[src/rtl/rx_valid_window_gen.sv]
// rx_valid_window_gen
//
// Valid-strobe generator between the Viterbi decoder output and the descrambler
// input. A start pulse latches the modulation (rate[3:2]) and the frame length,
// then the block waits out the modulation's pipeline latency and emits a
// periodic ON/OFF valid window marking payload bits.
//
// Ports:
//   Clk            clock, all logic on the rising edge
//   reset          synchronous, active-low reset
//   start_i        one-cycle frame start; also restarts an active frame
//   rate_i         802.11a RATE field, only rate_i[3:2] is used (sampled on start)
//   frame_bits_i   number of valid bits to emit, 0 = unlimited (sampled on start)
//   hold_i         stall: freezes all counters and suppresses valid
//   valid_out_o    registered descrambler-input valid
//   busy_o         high while a frame is in progress (latency or window phase)
//   done_o         one-cycle pulse on the last valid bit of a bounded frame
//   bit_count_o    number of valid_out_o highs in the current frame

module rx_valid_window_gen #(
  parameter int unsigned LAT_BPSK  = 231,
  parameter int unsigned LAT_QPSK  = 279,
  parameter int unsigned LAT_16QAM = 375,
  parameter int unsigned LAT_64QAM = 471,
  parameter int unsigned LAT_W     = 10,
  parameter int unsigned ON_LEN    = 24,
  parameter int unsigned PERIOD    = 48,
  parameter int unsigned BC_W      = 16
) (
  input  logic            Clk,
  input  logic            reset,
  input  logic            start_i,
  input  logic [3:0]      rate_i,
  input  logic [BC_W-1:0] frame_bits_i,
  input  logic            hold_i,
  output logic            valid_out_o,
  output logic            busy_o,
  output logic            done_o,
  output logic [BC_W-1:0] bit_count_o
);

  localparam int unsigned PhaseW = (PERIOD > 1) ? $clog2(PERIOD) : 1;

  // ON_LEN may equal PERIOD, so the ON threshold needs one extra bit.
  localparam logic [PhaseW:0]   OnLen    = (PhaseW + 1)'(ON_LEN);
  localparam logic [PhaseW-1:0] PhaseMax = PhaseW'(PERIOD - 1);

  localparam logic [LAT_W-1:0] LatBpsk  = LAT_W'(LAT_BPSK);
  localparam logic [LAT_W-1:0] LatQpsk  = LAT_W'(LAT_QPSK);
  localparam logic [LAT_W-1:0] Lat16Qam = LAT_W'(LAT_16QAM);
  localparam logic [LAT_W-1:0] Lat64Qam = LAT_W'(LAT_64QAM);

  typedef enum logic [1:0] {
    StIdle,
    StLatency,
    StWindow
  } state_e;

  state_e            state_q;
  logic [1:0]        mod_q;
  logic [BC_W-1:0]   frame_bits_q;
  logic [LAT_W-1:0]  lat_cnt_q;
  logic [PhaseW-1:0] phase_q;
  logic              valid_q;
  logic              done_q;
  logic [BC_W-1:0]   bit_count_q;

  logic [LAT_W-1:0]  lat_sel;
  logic              on_phase;
  logic [BC_W-1:0]   bc_plus1;
  logic [BC_W-1:0]   bc_inc;
  logic              last_bit;
  logic              unused_rate;

  // Only the modulation bits of RATE select a latency.
  assign unused_rate = ^rate_i[1:0];

  always_comb begin
    lat_sel = Lat64Qam;
    case (mod_q)
      2'b11:   lat_sel = LatBpsk;
      2'b01:   lat_sel = LatQpsk;
      2'b10:   lat_sel = Lat16Qam;
      default: lat_sel = Lat64Qam;
    endcase
  end

  always_comb begin
    on_phase = {1'b0, phase_q} < OnLen;
    bc_plus1 = bit_count_q + 1'b1;
    // Saturate so an unlimited frame never wraps back to zero.
    bc_inc   = (bit_count_q == '1) ? bit_count_q : bc_plus1;
    last_bit = (frame_bits_q != '0) && (bc_plus1 == frame_bits_q);
  end

  always_ff @(posedge Clk) begin
    if (!reset) begin
      state_q      <= StIdle;
      mod_q        <= '0;
      frame_bits_q <= '0;
      lat_cnt_q    <= '0;
      phase_q      <= '0;
      valid_q      <= 1'b0;
      done_q       <= 1'b0;
      bit_count_q  <= '0;
    end else begin
      done_q <= 1'b0;
      if (start_i) begin
        // Start wins over hold and aborts any frame in progress.
        mod_q        <= rate_i[3:2];
        frame_bits_q <= frame_bits_i;
        lat_cnt_q    <= '0;
        phase_q      <= '0;
        bit_count_q  <= '0;
        valid_q      <= 1'b0;
        state_q      <= StLatency;
      end else begin
        unique case (state_q)
          StIdle: begin
            valid_q <= 1'b0;
          end
          StLatency: begin
            valid_q <= 1'b0;
            if (!hold_i) begin
              if (lat_cnt_q < lat_sel) begin
                lat_cnt_q <= lat_cnt_q + 1'b1;
              end else begin
                phase_q <= '0;
                state_q <= StWindow;
              end
            end
          end
          StWindow: begin
            if (hold_i) begin
              valid_q <= 1'b0;
            end else begin
              valid_q <= on_phase;
              phase_q <= (phase_q == PhaseMax) ? '0 : phase_q + 1'b1;
              if (on_phase) begin
                bit_count_q <= bc_inc;
                if (last_bit) begin
                  done_q  <= 1'b1;
                  state_q <= StIdle;
                end
              end
            end
          end
          default: begin
            valid_q <= 1'b0;
            state_q <= StIdle;
          end
        endcase
      end
    end
  end

  assign valid_out_o = valid_q;
  assign done_o      = done_q;
  assign bit_count_o = bit_count_q;
  assign busy_o      = (state_q != StIdle);

endmodule

[config.mk]
export PLATFORM = asap7
export DESIGN_NAME = rx_valid_window_gen
export DESIGN_NICKNAME = d
export VERILOG_FILES = /design/src/rtl/rx_valid_window_gen.sv
export SDC_FILE = /design/constraint.sdc
export NUM_CORES = 1
export LEC_CHECK = 0
export BUFFER_PORTS_ARGS = -buffer_cell BUFx2_ASAP7_75t_R
export CORE_AREA = 2 2 14.4 14.6
export CORNER = WC
export DETAILED_ROUTE_END_ITERATION = 10
export DIE_AREA = 0 0 16.4 16.6
export SYNTH_ARGS = -nofsm -noshare
export SYNTH_HDL_FRONTEND = slang
export SYNTH_SLANG_ARGS = --single-unit
[constraint.sdc]
# times in ps, capacitances in fF
create_clock -name Clk -period 650 [get_ports Clk]
set_input_delay 130 -clock Clk [delete_from_list [all_inputs] [get_ports Clk]]
set_output_delay 130 -clock Clk [all_outputs]
set_load 1 [all_outputs]
Word-level counts from Yosys, hierarchy flattened
Cells that the tools add are included.
{"block": "totals", "register_bits": 54, "inputBits": 24, "output_inout_bits": 19, "wordCells": 66}
{"block": "op_classes", "n_addsub": 3, "n_lt_le_gt_ge": 2, "n_eq_ne": 19, "mux": 14, "bitwise": 6, "reduce_logical": 13}
{"op": "$pmux 9 s3", "n": 1}
{"op": "$mux 6", "n": 4}
{"op": "$add 16x1->16 const B", "n": 1}
{"op": "$eq 16x16->1", "n": 1}
{"op": "$eq 16x16->1 const B", "n": 1}
{"op": "$reduce_bool 16->1", "n": 1}
{"op": "$ne 3x3->1 const B", "n": 5}
{"op": "$ne 2x2->1 const B", "n": 6}
{"op": "$pmux 6 s2", "n": 1}
{"op": "$reduce_and 6->1", "n": 2}
{"op": "$add 10x1->10 const B", "n": 1}
{"op": "$lt 10x10->1", "n": 1}
{"op": "$mux 2", "n": 5}
{"op": "$reduce_and 4->1", "n": 2}
{"op": "$add 6x1->6 const B", "n": 1}
{"op": "$eq 2x2->1 const B", "n": 3}
{"op": "$eq 6x6->1 const B", "n": 1}
{"op": "$lt 6x5->1 const B", "n": 1}
{"op": "$not 1->1", "n": 6}
{"op": "$pmux 2 s3", "n": 1}
{"op": "$reduce_or 5->1", "n": 1}
{"op": "$eq 2x1->1 const B", "n": 2}
{"op": "$reduce_bool 2->1", "n": 2}
{"op": "$reduce_or 4->1", "n": 1}
{"op": "other kinds (5)", "n": 6}

Depth between registers and ports, before layout
Gate-level depths: netlist of the first run.
{"block": "depth", "ltp_word": 8, "depth_mapped": 9, "ltp_nobuf": 7}

Worst setup path before layout of the first run
OpenSTA, ideal clock, no wires.
{"block": "synth_path", "kind": "register -> register", "startpoint": "register bit_count_q[1], in the netlist bit_count_o[1]", "endpoint": "register done_q, in the netlist done_o", "arrival_time_ps": 476.7, "t_required_ps": 620.0, "slack_ps": 143.4, "path_stages_with_launch": 9, "n_path_buf": 2, "period_less_slack_ps": 506.6, "cell_sequence": "DFFHQNx1 -> BUFx6f -> OR4x2 -> BUFx6f -> OR4x2 -> OR4x1 -> OAI21x1 -> OR2x2 -> AND5x2"}
{"block": "synth_via", "elab_chain_len": 4}
{"item": "start, declared", "line_no": "66", "rtl": "logic [BC_W-1:0] bit_count_q;"}
{"item": "start signal, assigned", "line_no": "140", "rtl": "bit_count_q <= bc_inc;"}
{"item": "$add 16x1->16", "line_no": "90", "rtl": "bc_plus1 = bit_count_q + 1'b1;"}
{"item": "$eq 16x16->1", "line_no": "93", "rtl": "last_bit = (frame_bits_q != '0) && (bc_plus1 == frame_bits_q);"}
{"item": "$logic_and 1x1->1", "line_no": "93"}
{"item": "$mux 1", "line_no": "141", "rtl": "if (last_bit) begin"}
{"item": "end signal, assigned", "line_no": "104", "rtl": "done_q <= 1'b0;"}
{"item": "end signal, assigned", "line_no": "107", "rtl": "done_q <= 1'b0;"}
{"item": "end signal, assigned", "line_no": "142", "rtl": "done_q <= 1'b1;"}
{"item": "end, declared", "line_no": "65", "rtl": "logic done_q;"}
Every way passes these cells.
A chain may end at the register's enable or synchronous reset.

Worst setup path after layout of the first run
{"block": "layout_path", "startpoint": "register bit_count_q[0], in the netlist bit_count_o[0]", "endpoint": "register done_q, in the netlist done_o"}
The elaborated chain is that of the path after synthesis.

==> run metrics, run 1 <==
synthesized flop and latch total 54; Max transition margin 29.1%; HP Class flop to flop; GPL Wtd Cong 0.523; first-pass detailed-route iteration total 3; WP data required 717 ps; FF/Latch Area approximately 16 µm²; sequential power share about 53%; Sw Pwr 0.0345 mW; nets 388; initial DRC count 72; detailed-route wire length between 800 and 900 µm; WS Path Type flop to flop; first-pass GRT wire length 1360 µm; Die X 16.4 µm; Netlist Area Pre-Place 44.9 µm²; RSZ-0062 raised after global routing no; FP Rows 46; Mapped Nets 375; setup_tns 0 ps; pin slew with the least headroom to its limit roughly 230 ps; crit start category flop; Ports between 40 and 50; Total GRT Usage 3.81%; CP cell instances OR4x2 > OR4x2 > OR2x2 > XNOR2x2 > AND5x1 > AND5x2; hpwl dp 659 µm; Synth Instances ~350; worst endpoint data arrival time 621 ps; switching share of power 22.5%; crit-path max FO 12; post-synth top area cell DFFHQNx1; drt wl/cell 1.85 µm; CP max stage cell DFFHQNx1; status complete, no violations; Synth cell types 34; Ys Warns 1; Starting Density 29.4%; Final ANT Viol Nets 0; Synth area leaders DFFHQNx1, XNOR2x2, OA211x2; Most used DFF post-synth DFFHQNx1; clock sink count 54; Clock transition at path regs approximately 46 ps; Setup Skew 8.24 ps; total CTS buffers 5; H-tree levels 2; IO Port Bufs 40; DIE AREA between 200 and 300 µm²; fin. max-slew vios 0; Die Span Y 16.6 µm; largest net degree at the start of global routing 37; CTS tree built; endpoints failing hold 0; Clock Latency Late Sink 88 ps; # hold bufs at CTS 0; Multi-input gate area approximately 25 µm²; Clock Tree Root BUFx4; internal cell power 0.118 mW; Top cell by count, worst path OR4x2; Final Setup Violations 0; Synth top area share 35.1%; Final Cycle Share 85.3%; Fin Hold WS 81.6 ps; sequential area share after synthesis 35.1%; n_diodes 0; Layout area overhead 9.35%; Logic pwr share 10.9%; power density over cell area 3130 nW/µm²; CP Capture Type flop; asr flop ratio synth 0%; share of cells above drive strength 1 39.7%; CORE AREA roughly 150 µm²; Synth Area per Inst 0.128 µm²; Post-route DRC 0; fill cell count just over 700; final global-route overflow total 0; clock tree buffer depth 2; Setup Fix Bufs, Post-CTS 0; Leak about 600 nW; VDD IR max 983 µV; clock power share a little over a third; post_cts resized 0; fmax 1800 MHz; post-layout minimum cycle time 554 ps; vias in the first global route 2706; R2R setup slack 96 ps; via count slightly below 3000; largest incremental delay on the critical path 117 ps; via/cell ratio between 6 and 7; Max-Cap Viols 0
## flip-flops by register name, indices dropped and copies added, names as in the netlist
register / cells
valid_out_o: 1
bit_count_o: 16
lat_cnt_q: 10
mod_q: 2
state_q: 2
frame_bits_q: 16
done_o: 1
phase_q: 6
## cell usage after synthesis, types with 2 or more instances
cell type and number:
DFFHQNx1 54, INVx1 35, BUFx2 33, NAND2x1 28, XNOR2x2 25, OA211x2 23, AND3x1 20, OR3x1 20
AND2x2 14, AO21x1 13, NOR2x1 10, OAI21x1 10, OR2x2 8, OA21x2 7, OR4x1 7, AND4x1 6
AOI21x1 5, XOR2x2 5, AO32x1 3, AOI22x1 3, OR4x2 3, AND4x2 2, AND5x1 2, AO31x2 2
BUFx6f 2, NAND3x1 2, OR5x1 2
## path summary, 6_finish.rpt
kind / start / end / depth (start not counted)
hold / removal: lat_cnt_q[9] / lat_cnt_q[9] / 1
setup reg to reg: bit_count_o[0] / done_o / 6
hold reg to reg: lat_cnt_q[9] / lat_cnt_q[9] / 1
setup / recovery: bit_count_o[0] / done_o / 6
## power by group through the flow
stage / Clock, mW / Combinational, mW / Sequential [mW]
global placement: 0 / 0.0165 / 0.0849
detailed placement: 0 / 0.0167 / 0.0850
global route: 0.0581 / 0.0176 / 0.0818
floorplan: 0 / 0.0157 / 0.0844
finish: 0.0551 / 0.0167 / 0.0816
CTS: 0.0559 / 0.0168 / 0.0816
## worst max-delay path: cells and delay by family (launching register included)
kind             cells  cell delay, ps
AND/OR/NAND/NOR      5             373
flip-flops           1             117
XOR/XNOR             1              44
## routing by layer
layer,up-vias,track usage [%],wire [µm]
M5,0,1.32,30
M1,1207,-,-
M2,1585,9.06,370
M7,-,0,0
M3,113,6.68,372
M4,21,1.60,72
M6,0,0,0
## kinds of logic (layout without fill, tap and decap cells)
group | count (synthesis) | after routing | share of synthesized area [%]
xor+xnor | 30 | 30 | 10.7
flops | 54 | 54 | 35.1
buf+inv | 72 | 86 | 9.87
compound gates | 68 | 68 | 17.6
simple gates | 127 | 127 | 26.7
## layout make-up
type                            instances  share of cell area (%)
Sequential cell                        54                    32.1
Tap cell                               92                    5.46
Timing Repair Buffer                   43                    6.39
Clock buffer                            8                    2.58
Multi-Input combinational cell        225                    50.3
Inverter                               35                    3.15
## layout by cell type (no fill, tap or decap)
cell type  netlist  layout
AO31x2           2       2
NOR2x1          10      10
AO21x1          13      13
NAND3x1          2       2
OR5x1            2       2
AOI22x1          3       3
OR3x1           20      20
AO32x1           3       3
OAI22x1          1       1
OR2x4            1       1
AOI21x1          5       5
AND4x1           6       6
OA221x2          1       1
AND5x2           1       1
OR4x1            7       7
BUFx2           33      43
OR4x2            3       3
AND4x2           2       2
BUFx24           0       1
AND2x2          14      14
OR2x2            8       8
INVx1           35      34
DFFHQNx1        54      54
OAI21x1         10      10
XNOR2x2         25      25
NAND2x1         28      28
OR5x2            1       1
BUFx10           0       1
OA21x2           7       7
AND5x1           2       2
BUFx4            0       5
INVx2            0       1
XOR2x2           5       5
AND3x1          20      20
BUFx4f           1       1
OA211x2         23      23
## per-stage QoR
stage / cells / power [mW] / setup slack, ps / utilization (%) / area (µm²)
2_1_floorplan: 351 / 0.100 / 143 / - / 44.9
3_3_place_gp: 449 / 0.101 / 103 / 31.3 / 47.8
3_5_place_dp: 449 / 0.102 / 101 / 31.3 / 47.8
4_1_cts: 457 / 0.154 / 97.0 / 32.1 / 49.1
5_1_grt: 457 / 0.158 / 82.0 / 32.1 / 49.1
6_report: 457 / 0.153 / 95.8 / 32.1 / 49.1
(Power assumes the default switching activity.)
==> inputs of run 2 (changes only) <==
Settings changed: ABC_AREA from default to 1, CORE_AREA 2 2 14.4 14.6 to 2 2 15.4 15.6, DIE_AREA 0 0 16.4 16.6 to 0 0 17.4 17.6.
==> run 2 against run 1 <==
  * Critical path depth grew 4
  * Via count rose by 21%
  * Flip-flop and latch count stayed put
  * Sequential power hardly changed
  * First-iteration DRC count increased by 2.8%
  * Power up 1.8%
  * Register-to-register slack better by 14 ps
  * Largest power group unchanged
==> run metrics, run 2 <==
Tot Pwr 0.156 mW; Ports between 40 and 50; commonest cells in the netlist INVx1, DFFHQNx1, OA21x2; RR Startpoint lat_cnt_q[6]; commonest non-fill, non-tap cell in the layout INVx1; simple-gate portion of the synthesized area 27.9%; share of cells above drive strength 1 36.6%; M3 WL 471 µm; n_diodes 0; compound-cell area share of the yosys netlist 25.5%; routed length on M4 74 µm; Clock Latency Late Sink approximately 90 ps; Multi-input gate area 31.7 µm²; H-tree levels 2; Most used DFF post-synth DFFHQNx1; pin slew with the least headroom to its limit between 200 and 250 ps; VDD IR max 1570 µV; Mapped Nets 473; synthesized flop and latch total 54; Hold Path Sink frame_bits_q[4]; via/cell ratio 6.20; Final Cycle Share 83.2%; HP Class input port to flop; largest net degree at the start of global routing 24; via count about 3500; Post-route DRC 0; drt wl/cell approximately 1.8 µm; post-synth top area cell DFFHQNx1; Netlist Area Pre-Place 52.8 µm²; CP Capture Type flop; Layout area overhead 9.14%; Total GRT Usage 4.18%; R2R setup slack 109 ps; power density over cell area 2710 nW/µm²; fin. max-slew vios 0; Die Span Y ~18 µm; fill cell count around 860; CTS tree built; worst endpoint data arrival time 613 ps; HP Start frame_bits_i[4]; Synth area leaders DFFHQNx1, OA21x2, NOR2x1; Reg2Reg Capture Point lat_cnt_q[7]; Max-Cap Viols 0; CORE AREA around 180 µm²; XOR/XNOR Fraction of Synth Area 6.38%; worst reg2reg path depth 10; Clock Tree Root BUFx4; asr flop ratio synth 0%; post_cts resized 0; setup_tns 0 ps; crit-path max FO 15; Ys Warns 1; largest family of logic cells by synthesized area simple AND/OR/NAND/NOR gates; final global-route overflow total 0; Final Setup Violations 0; WP data required roughly 720 ps; nets 496; RSZ-0062 raised after global routing no; Setup Skew 6.94 ps; FF/Latch Area 15.7 µm²; Synth cell types 30; FP Rows 49; Setup Fix Bufs, Post-CTS 0; status complete, no violations; Max transition margin roughly 30%; sequential area share after synthesis between 20 and 30%; Fin Hold WS about 67 ps; Starting Density 29.9%; clock tree buffer depth 2; WS Path Type flop to flop; most frequent cells in the layout INVx1, OA21x2, DFFHQNx1; IO Port Bufs 40; Hold Path Depth 2; first-pass detailed-route iteration total 3; adder-cell share of the synthesized area 0.248%; total CTS buffers 5; Synth top area share 29.8%; fmax 1850 MHz; initial DRC count 74; vias in the first global route around 3300; first-pass GRT wire length approximately 1600 µm; Final ANT Viol Nets 0; GPL Wtd Cong 0.539; crit start category flop; endpoints failing hold 0; Die X 17.4 µm; detailed-route wire length 1050 µm; Synth Area per Inst 0.118 µm²; M2 WL 478 µm; clock sink count 54; Synth Instances between 400 and 500; # hold bufs at CTS 0; DIE AREA 306 µm²; most frequent cell after synthesis INVx1; Leak 726 nW; post-layout minimum cycle time 541 ps; hpwl dp 816 µm; Clock transition at path regs a little over 50 ps
run 2: layer usage:
metal	vias up	track usage, %	part of all wire (%)
M7	-	0	0
M6	0	0	0
M5	0	1.14	2.2
M4	25	1.47	7.1
M3	127	7.76	45
M2	1912	9.96	46
M1	1478	-	-
run 2: area by class of cell:
| class | instances | area share, % |
|---|---|---|
| Clock buffer | 6 | 1.64 |
| Clock inverter | 2 | 0.379 |
| Sequential cell | 54 | 27.3 |
| Multi-Input combinational cell | 301 | 55.0 |
| Tap cell | 98 | 4.96 |
| Timing Repair Buffer | 43 | 5.44 |
| Inverter | 67 | 5.26 |
run 2: critical path, cell delays in order (launching register included):
cell,delay (ps)
DFFHQNx1,102
INVx1,48
AND4x1,53
AND2x2,30
AO21x1,26
INVx1,13
OAI21x1,66
NOR2x1,42
BUFx2,70
AO21x1,50
AOI21x1,18
run 2: through the flow:
step	instance area (µm²)	instances	setup slack [ps]	util (%)
floorplan	52.8	449	173	-
global placement	56.5	563	120	32.0
detailed placement	56.5	563	113	32.0
CTS	57.6	571	107	32.7
global route	57.6	571	79.9	32.7
finish	57.6	571	109	32.7
run 2: kinds of logic after synthesis:
kind of cell / count (synthesis)
simple gates: 151
flops: 54
fa+ha+maj: 1
buf+inv: 94
xor+xnor: 21
compound gates: 128
run 2: how the worst max path moves through the flow:
stage                        start      endpoint  cells after the start  slack (ps)
detailed placement    lat_cnt_q[6]  lat_cnt_q[7]                     10         113
global route          lat_cnt_q[6]  lat_cnt_q[7]                     10          80
finish                lat_cnt_q[6]  lat_cnt_q[7]                     10         109
CTS                   lat_cnt_q[6]  lat_cnt_q[7]                     10         107
floorplan           bit_count_o[0]    state_q[1]                     11         173
global placement      lat_cnt_q[6]  lat_cnt_q[7]                     10         120
run 2: where the power goes:
| group | switching, mW | leakage, nW | total, mW | internal [mW] |
|---|---|---|---|---|
| clock | 0.0286 | 22.0 | 0.0536 | 0.0249 |
| combinational | 0.0107 | 562 | 0.0211 | 0.00989 |
| sequential | 0.00230 | 142 | 0.0815 | 0.0790 |
| total | 0.0416 | 726 | 0.156 | 0.114 |
==> inputs of run 3 (changes only) <==
Clock period 650 ps to 460 ps, I/O delays scaled along.
==> run 3 against run 2 <==
  * Via count is 7.2% higher
  * First-iteration DRC count is 42% lower
  * Sequential power is 41% higher
  * Register-to-register slack worse by 100 ps
  * Wire length is 3.2% higher
  * Combinational power is 47% higher
  * Global-route usage is 0.23 points higher
  * Final area is 5.4% higher
  * Cell count is 6.8% higher
  * Power is 34% higher
  * Clock skew is 2.0 ps lower
  * Worst setup slack worse by 100 ps
  * Critical path type unchanged
==> run metrics, run 3 (synthesis results as in run 2) <==
Ports between 40 and 50; clock tree buffer depth 2; Leak 800 nW; final setup margin 7.46 ps; power density over cell area between 3000 and 4000 nW/µm²; HP Start frame_bits_i[3]; status complete, no violations; Final Setup Violations 0; largest incremental delay on the critical path between 90 and 100 ps; CP max stage cell DFFHQNx1; Die X 17.4 µm; Top cell by count, worst path NOR2x1; Design Area, Final 60.8 µm²; WS Path Type flop to flop; crit start category flop; Total GRT Usage ~4.4%; first-pass GRT wire length approximately 1700 µm; endpoints failing hold 0; CP cell instances NOR2x1 > BUFx2 > AND2x2 > NOR2x1 > XOR2x2 > AOI21x1 > NAND2x1 > NOR2x1 > NAND2x1 > OAI21x1 > AOI21x1; fill cell count 890; CORE AREA about 180 µm²; Hold Path Depth 2; via/cell ratio 6.23; DIE AREA 306 µm²; GPL Wtd Cong 0.537; Clock Tree Root BUFx4; Hold Path Sink frame_bits_q[3]; clock sink count 54; most frequent cells in the layout BUFx2, INVx1, OA21x2, DFFHQNx1, NOR2x1; pin slew with the least headroom to its limit 142 ps; Post-route DRC 0; CTS tree built; IO Port Bufs 40; R2R setup slack 7 ps; worst endpoint data arrival time 519 ps; Final Cycle Share 98.4%; initial DRC count 43; Die Span Y approximately 18 µm; FP Rows 49; Clock transition at path regs between 40 and 50 ps; WP data required approximately 530 ps; Layout area overhead 15.1%; share of cells above drive strength 1 42.2%; via count 3798; placed cell areas approximately 58 µm²; M2 WL 468 µm; largest net degree at the start of global routing 25; CP Capture Type flop; post-layout minimum cycle time roughly 450 ps; Reg2Reg Capture Point state_q[1]; final global-route overflow total 0; Tot Pwr 0.209 mW; detailed-route wire length 1080 µm; fmax ~2200 MHz; hpwl dp between 800 and 900 µm; # hold bufs at CTS 0; nets 535; Max-Cap Viols 0; Max transition margin ~56%; fin. max-slew vios 0; pre-CTS setup slack -1.44 ps; Final ANT Viol Nets 0; H-tree levels 2; crit-path max FO 4; commonest non-fill, non-tap cell in the layout BUFx2; RSZ-0062 raised after global routing yes; Top Layer Used M5; M3 WL 498 µm; RR Startpoint bit_count_o[2]; vias in the first global route 3575; HP Class input port to flop; first-pass detailed-route iteration total 3; routed length on M4 around 94 µm; n_diodes 0; worst reg2reg path depth 11; Clock Latency Late Sink 88 ps; VDD IR max around 1300 µV; drt wl/cell 1.77 µm; Starting Density 29.9%; Setup Skew 4.91 ps; total CTS buffers 5
-- run 3: critical path: cells and delay by family, from the launching register on --
kind,cells,cell delay [ps]
simple gates,6,182
flops,1,92
xor+xnor,1,56
compound gates,3,55
buf+inv,1,45
-- run 3: repair_timing --
item	4_1_cts	5_1_grt
endpoints found under the setup margin	1	25
pin swaps	1	5
gates resized for setup	0	8
setup buffers	2	11
-- run 3: area by class of cell --
cell class | count | area [µm²] | area share [%]
multi-input combinational | 301 | 32.0 | 52.7
timing repair buffer | 82 | 6.23 | 10.2
inverter | 67 | 3.03 | 4.99
sequential | 54 | 15.7 | 25.9
clock buffer | 8 | 0.904 | 1.49
tap | 98 | 2.86 | 4.70
-- run 3: worst max-delay path by stage --
stage / depth (start not counted) / startpoint / end / slack [ps]
2_1_floorplan: 12 / bit_count_o[0] / state_q[1] / -13
3_3_place_gp: 12 / bit_count_o[1] / state_q[1] / 3
3_5_place_dp: 12 / bit_count_o[0] / state_q[1] / -1
4_1_cts: 12 / bit_count_o[0] / state_q[1] / 4
5_1_grt: 12 / bit_count_o[2] / state_q[1] / -12
6_report: 11 / bit_count_o[2] / state_q[1] / 7
-- run 3: power breakdown --
group          total (mW)  switching, mW  internal, mW
combinational      0.0311         0.0155        0.0150
clock              0.0626         0.0353        0.0273
sequential          0.115        0.00320         0.112
-- run 3: metal layers --
layer | track usage, % | vias to the layer above
M2 | 10.2 | 2086
M1 | - | 1555
M4 | 1.91 | 18
M7 | 0 | -
M5 | 0.863 | 0
M6 | 0 | 0
M3 | 8.39 | 139
-- run 3: through the flow --
stage	utilization (%)	instances	hold slack (ps)	setup TNS, ps
2_1_floorplan	-	449	77.6	-25.1
3_3_place_gp	33.1	589	80.1	0
3_5_place_dp	33.1	589	80.5	-1.44
4_1_cts	33.8	599	29.1	0
5_1_grt	34.4	610	25.5	-12.3
6_report	34.4	610	33.3	0
